## src/rtl/taho_pkg.sv

```systemverilog
// Shared definitions for the tachometer gate scheduler: widths and stream FSM states.
package taho_pkg;
  localparam int TAHO_W   = 16;
  localparam int CH_IDX_W = 4;

  typedef enum logic {
    S_IDLE = 1'b0,
    S_SEND = 1'b1
  } stream_state_e;
endpackage

```

## src/rtl/taho_gate_timer.sv

```systemverilog
// Window timer: free-running tick while enabled, registered 'sec' gate and the
// snapshot-event pulse, with the first (partial) window after enable suppressed.
module taho_gate_timer
  import taho_pkg::*;
#(
  parameter int GATE_TICKS = 1000000,
  parameter int SEC_HIGH   = 500000,
  parameter int LATCH_DLY  = 4
) (
  input  logic clock,
  input  logic reset,
  input  logic enable,
  output logic sec,
  output logic snap_evt
);

  localparam int TICK_W = $clog2(GATE_TICKS);
  localparam logic [TICK_W-1:0] LAST_T  = TICK_W'(GATE_TICKS - 1);
  localparam logic [TICK_W-1:0] SEC_T   = TICK_W'(SEC_HIGH);
  localparam logic [TICK_W-1:0] LATCH_T = TICK_W'(LATCH_DLY);

  logic [TICK_W-1:0] tick_q, tick_d;
  logic              sec_q, sec_d;
  logic              first_win_q, first_win_d;
  logic              at_latch_s;

  assign at_latch_s = enable && (tick_q == LATCH_T);
  assign snap_evt   = at_latch_s && !first_win_q;
  assign sec        = sec_q;

  always_comb begin
    tick_d      = tick_q;
    sec_d       = 1'b0;
    first_win_d = first_win_q;
    if (!enable) begin
      // Holding tick at zero while disabled makes re-enable start a clean window.
      tick_d      = '0;
      first_win_d = 1'b1;
    end else begin
      tick_d = (tick_q == LAST_T) ? '0 : tick_q + 1'b1;
      sec_d  = (tick_q < SEC_T);
      if (at_latch_s) first_win_d = 1'b0;
    end
  end

  always_ff @(posedge clock or posedge reset) begin
    if (reset) begin
      tick_q      <= '0;
      sec_q       <= 1'b0;
      first_win_q <= 1'b1;
    end else begin
      tick_q      <= tick_d;
      sec_q       <= sec_d;
      first_win_q <= first_win_d;
    end
  end

endmodule

```

## src/rtl/taho_gate_sched.sv

```systemverilog
// Gate scheduler top: snapshots all channel frequencies once per window and streams
// them over valid/ready, tracking per-channel stall and a sticky overrun flag.
module taho_gate_sched
  import taho_pkg::*;
#(
  parameter int N_CH          = 4,
  parameter int GATE_TICKS    = 1000000,
  parameter int SEC_HIGH      = 500000,
  parameter int LATCH_DLY     = 4,
  parameter int STALL_WINDOWS = 3
) (
  input  logic                     clock,
  input  logic                     reset,
  input  logic                     enable,
  input  logic [TAHO_W*N_CH-1:0]   freq_bus,
  output logic                     sec,
  output logic                     m_valid,
  input  logic                     m_ready,
  output logic [CH_IDX_W-1:0]      m_ch,
  output logic [TAHO_W-1:0]        m_freq,
  output logic                     m_last,
  output logic [N_CH-1:0]          stall,
  output logic                     overrun,
  input  logic                     overrun_clr,
  output logic [15:0]              window_cnt
);

  localparam logic [CH_IDX_W-1:0] LAST_CH = CH_IDX_W'(N_CH - 1);
  localparam logic [3:0]          STALL_T = 4'(STALL_WINDOWS);

  stream_state_e        state_q, state_d;
  logic [CH_IDX_W-1:0]  ch_q, ch_d;
  logic [TAHO_W-1:0]    snap_q [N_CH];
  logic [TAHO_W-1:0]    snap_d [N_CH];
  logic [3:0]           zcnt_q [N_CH];
  logic [3:0]           zcnt_d [N_CH];
  logic [N_CH-1:0]      stall_q, stall_d;
  logic                 overrun_q, overrun_d;
  logic [15:0]          win_q, win_d;
  logic                 snap_evt;
  logic [TAHO_W-1:0]    freq_sel_s;

  taho_gate_timer #(
    .GATE_TICKS (GATE_TICKS),
    .SEC_HIGH   (SEC_HIGH),
    .LATCH_DLY  (LATCH_DLY)
  ) u_timer (
    .clock    (clock),
    .reset    (reset),
    .enable   (enable),
    .sec      (sec),
    .snap_evt (snap_evt)
  );

  // Explicit mux keeps the 4-bit channel index from over-indexing a smaller array.
  always_comb begin
    freq_sel_s = '0;
    for (int i = 0; i < N_CH; i++) begin
      if (ch_q == CH_IDX_W'(i)) freq_sel_s = snap_q[i];
    end
  end

  assign m_valid    = (state_q == S_SEND);
  assign m_ch       = ch_q;
  assign m_freq     = freq_sel_s;
  assign m_last     = m_valid && (ch_q == LAST_CH);
  assign stall      = stall_q;
  assign overrun    = overrun_q;
  assign window_cnt = win_q;

  always_comb begin
    state_d   = state_q;
    ch_d      = ch_q;
    snap_d    = snap_q;
    zcnt_d    = zcnt_q;
    stall_d   = stall_q;
    overrun_d = overrun_q;
    win_d     = win_q;

    case (state_q)
      S_IDLE: ;
      S_SEND: begin
        if (m_ready) begin
          if (ch_q == LAST_CH) begin
            state_d = S_IDLE;
            ch_d    = '0;
          end else begin
            ch_d = ch_q + 1'b1;
          end
        end
      end
      default: state_d = S_IDLE;
    endcase

    if (overrun_clr) overrun_d = 1'b0;

    // A snapshot is only taken from idle; the last-beat cycle still counts as busy.
    if (snap_evt) begin
      win_d = win_q + 16'd1;
      if (state_q == S_IDLE) begin
        state_d = S_SEND;
        ch_d    = '0;
        for (int i = 0; i < N_CH; i++) begin
          snap_d[i] = freq_bus[TAHO_W*i +: TAHO_W];
          if (freq_bus[TAHO_W*i +: TAHO_W] == '0) begin
            zcnt_d[i] = (zcnt_q[i] == 4'd15) ? 4'd15 : zcnt_q[i] + 4'd1;
          end else begin
            zcnt_d[i] = 4'd0;
          end
          stall_d[i] = (zcnt_d[i] >= STALL_T);
        end
      end else begin
        overrun_d = 1'b1;
      end
    end
  end

  always_ff @(posedge clock or posedge reset) begin
    if (reset) begin
      state_q   <= S_IDLE;
      ch_q      <= '0;
      stall_q   <= '0;
      overrun_q <= 1'b0;
      win_q     <= 16'd0;
      for (int i = 0; i < N_CH; i++) begin
        snap_q[i] <= '0;
        zcnt_q[i] <= 4'd0;
      end
    end else begin
      state_q   <= state_d;
      ch_q      <= ch_d;
      stall_q   <= stall_d;
      overrun_q <= overrun_d;
      win_q     <= win_d;
      for (int i = 0; i < N_CH; i++) begin
        snap_q[i] <= snap_d[i];
        zcnt_q[i] <= zcnt_d[i];
      end
    end
  end

endmodule

```

## config.mk

```make
export PLATFORM = ihp-sg13g2
export DESIGN_NAME = taho_gate_sched
export DESIGN_NICKNAME = d
export VERILOG_FILES = /design/src/rtl/taho_pkg.sv /design/src/rtl/taho_gate_timer.sv /design/src/rtl/taho_gate_sched.sv
export SDC_FILE = /design/constraint.sdc
export NUM_CORES = 1
export LEC_CHECK = 0
export BUFFER_PORTS_ARGS = -buffer_cell sg13g2_buf_2
export CAP_MARGIN = 20
export CORE_MARGIN = 20
export CORE_UTILIZATION = 40
export DETAILED_ROUTE_END_ITERATION = 6
export PLACE_DENSITY = 0.65
export SYNTH_ARGS = -nofsm -noshare
export SYNTH_HDL_FRONTEND = slang
export SYNTH_HIERARCHICAL = 1
export SYNTH_SLANG_ARGS = --single-unit
export TNS_END_PERCENT = 20
```

## constraint.sdc

```tcl
create_clock -name clock -period 2.22 [get_ports clock]
set_clock_uncertainty 0.15 [all_clocks]
set_input_delay 0 -clock clock [delete_from_list [all_inputs] [get_ports clock]]
set_output_delay 0 -clock clock [all_outputs]
set_load 0.02 [all_outputs]
```

==> impl.org <==
** Clock network
- H-Tree Depth :: 5
- Clk Latency, worst-skew pair :: 360 ps
- Clock tree synthesis found a total of 128 sinks.
- Clock tree from TritonCTS :: done
- TritonCTS buffer count :: 49
- Clock tree buffer depth :: 3
- Clock-pin slew was measured on the worst setup and hold paths at 20 ps.
- The tree is rooted in a buf_8.

** STA
- Slew headroom :: 0.815
- WHS :: 54.7 ps
- Final setup violating endpoints :: 0
- RSZ-0062 raised after global routing :: false
- Dividing the final minimum period by the clock period gives 0.930.
- The number of max-slew violations in the final report came to 0.
- Measured slew at the worst slew-check pin :: 463 ps
- Final min period :: 2070 ps
- Summed over all failing endpoints, the final setup total negative slack is 0 ps.
- Final Hold Viols :: 0
- For this run, the top clock speed supported by timing is 0.484 GHz.
- PnR worst setup slack :: 155 ps
- The number of max-fanout violations in the final report came to 1.

** Global routing
- The first global-routing pass estimated 37.5 mm of wire.
- Entering global routing, the biggest net connects 17 pins.
- The via count of the first global-routing pass was 5319.
- Total gr overflow :: 0
- Number of antenna violations at the first check in global routing :: 0
- Gr usage total :: 0.0778

** Floorplan
- The die is 206 µm wide.
- Tap Cells :: 0
- Y dimension of the die :: 206 µm
- Boundary Pins :: 113
- The floorplan step defined a die boundary enclosing 42500 µm².
- Area inside the core boundary :: 27000 µm²
- Total number of placement rows :: 43
- Effective utilization at floorplan :: 0.410

** Worst setup path
- Along the worst path, the maximum fanout reaches 8.
- CP cell instances :: nor4_1 > nand3_1 > nor4_1 > and2_2 > nor2b_1 > buf_8 > buf_1 > mux2_1
- The worst setup path is captured at a flop.
- Together, buffers and inverters on the worst path number 2.
- For the worst setup path, the data required time is 2310 ps.
- The slowest stage of the critical path is the nor4_1 cell.
- Crit Path Class :: reg -> reg
- Critical path's most frequent cell :: nor4_1
- Biggest cell delay along the critical path :: 240 ps
- CP top delay family :: simple AND/OR/NAND/NOR gates
- Crit start category :: flop
- Data arrives at the worst endpoint at 2160 ps.

** Final layout
- Fraction of the core area covered by cells at the end of the flow :: 0.545
- In the final design database the tool counted 867 nets.
- Relative to the synthesized area, the layout overhead comes to 32.9%.
- In the final layout, the share of cells above drive strength 1 is 0.225.
- The number of antenna diodes in the final layout is 0.

** Yosys
- Primary flip-flop cell chosen by synthesis mapping :: dfrbpq_1
- After synthesis the netlist holds a flip-flop and latch count of 128.
- The Yosys step of the flow raised 4 warnings.
- The mapped netlist covers 11100 µm².
- Average cell area after synthesis :: 20.3 µm²
- Counting every net in the synthesized netlist gives 614.
- Of the post-synthesis cell area, the dominant cell type holds 0.567.
- Fraction of the yosys area taken by sequential cells :: 0.567
- Post-synthesis cell type count :: 35
- Post-synth top area cell :: dfrbpq_1
- The cell count after synthesis came out at 545.
- Yosys attributes the largest share of cell area to dfrbpq_1 57%, mux2_1 11%, nand2_1 3.4%.

** Placement
- At the end of routability-driven placement, the weighted congestion stood at 0.571.
- Input/output buffers :: 112
- Timing analysis after detailed placement gives a worst setup slack of 67.0 ps.
- Detailed placement HPWL :: 17.9 mm

** Power and ir drop
- VDD sags by at most 4.68 mV.
- Pwr dens :: 455 nW/µm²
- Power Total :: 6700 µW
- The internal portion of the total power is 5540 µW.
- Of the total power, combinational logic draws 0.070.
- Sequential share of power :: 0.485
- NetSw :: 1150 µW
- Of the total power, the share spent switching nets is 0.172.
- Of the total power, the clock network draws 0.445.
- Leak Pwr :: 0.904 µW

** Run status
- Failing checks :: max-fanout violations
- The run finished, with violations left.

** Drt
- Via-per-instance ratio :: 6.37
- Total number of vias :: 5068
- Initial DRT Pass Iterations :: 4
- Sum of Metal3 wire segment lengths after detailed routing :: 10.2 mm
- The detailed router finished its first iteration with 345 violations.
- In the final routing, the length of wire on Metal2 measures 13.2 mm.
- Total routed wirelength :: 24.4 mm
- In the routed design, unresolved DRC markers number 0.
- Antenna violation net count after detailed routing :: 0
- Metal4 routed wirelength :: 945 µm
- Final routed wire length divided by cell count :: 30.6 µm

** Min path
- The path class of the tightest hold or removal check is in -> reg.

** Flow run
- Number of max-cap violations :: 0
## Yosys cell counts (all sizes together) (18+ instances only)
cell	instances
dfrbpq	128
nor2	28
nor4	26
buf	29
nand2	52
nor3	23
a22oi	18
a21oi	19
nand3	31
mux2	68
## through the flow
step                      cells  instance area, µm²
after global placement      679               12100
after detailed placement    679               12100
final                       796               14700
after global routing        796               14700
after CTS                   796               14700
after floorplan             545               11100
## per-layer routing
| metal | up-vias | part of all wire | track usage |
|---|---|---|---|
| Metal3 | 135 | 0.42 | 0.117 |
| Metal2 | 2353 | 0.54 | 0.197 |
| Metal4 | 4 | 0.039 | 0.00696 |
| Metal5 | - | 0.0012 | 0 |
| Metal1 | 2576 | - | - |
## area by class of cell
type	count	area, µm²
flip-flops and latches	128	6270
clock buffers	49	1500
repair buffers	232	2530
fillers	1341	12300
multi-input cells	374	4320
inverters	13	78.0
## sequential cells by signal, indices dropped and copies added, names as in the netlist
register             cells
stall                    4
u_timer/sec              1
m_ch                     4
overrun                  1
m_valid                  1
u_timer/first_win_q      1
zcnt_q                  16
window_cnt              16
u_timer/tick_q          20
snap_q                  64
## repair_timing
action / in CTS / in global routing
endpoints found under the setup margin: 0 / 42
hold buffers: 68 / 0
gates resized for setup: 0 / 2
setup buffers: 0 / 0
endpoints found under the hold margin: 120 / 0
## kinds of logic after synthesis
family | after synthesis | share of synthesized area
xor gates and xnor gates | 27 | 0.0354
DFF | 128 | 0.567
AOI/OAI and AO/OA | 64 | 0.0618
muxes | 68 | 0.112
buffers and inverters | 43 | 0.0432
and+or+nand+nor | 215 | 0.181
## placed cells by master, fill, tap and decap left out, types with 10 or more instances in the layout
cell / synthesis / routed
nor2_1: 27 / 27
and2_1: 17 / 16
buf_8: 4 / 34
a22oi_1: 18 / 18
buf_1: 3 / 46
nand4_1: 17 / 17
nand3_1: 31 / 31
buf_2: 15 / 117
buf_16: 1 / 16
inv_1: 11 / 11
o21ai_1: 12 / 12
nand2_1: 52 / 52
xor2_1: 10 / 10
dlygate4sd3_1: 0 / 68
mux2_1: 68 / 68
xnor2_1: 17 / 17
nor4_1: 21 / 21
a21oi_1: 19 / 19
dfrbpq_1: 128 / 128
nor3_1: 22 / 22
## path summary, 6_finish.rpt
path / from / slack, ps / to / cells after the start
hold reg to reg: window_cnt[15] / 130 / window_cnt[15] / 1
min in group asynchronous: reset / 240 / window_cnt[3] / 3
setup reg to reg: u_timer/tick_q[6] / 150 / snap_q[4] / 8
setup / recovery: u_timer/tick_q[6] / 150 / snap_q[4] / 8
hold / removal: freq_bus[48] / 50 / snap_q[0] / 3
max in group asynchronous: reset / 1010 / snap_q[29] / 6
## power by group through the flow
| stage | sequential [µW] | combinational (µW) | clock (µW) |
|---|---|---|---|
| after floorplan | 3280 | 247 | 0 |
| after global placement | 3270 | 384 | 0 |
| after detailed placement | 3270 | 393 | 0 |
| after CTS | 3250 | 465 | 3000 |
| after global routing | 3250 | 509 | 3120 |
| final | 3250 | 467 | 2980 |
## worst min-delay path: stages
cell and delay (ps):
dlygate4sd3_1 350, buf_2 80, mux2_1 80
Note: power is estimated with default switching activity, not from simulation.
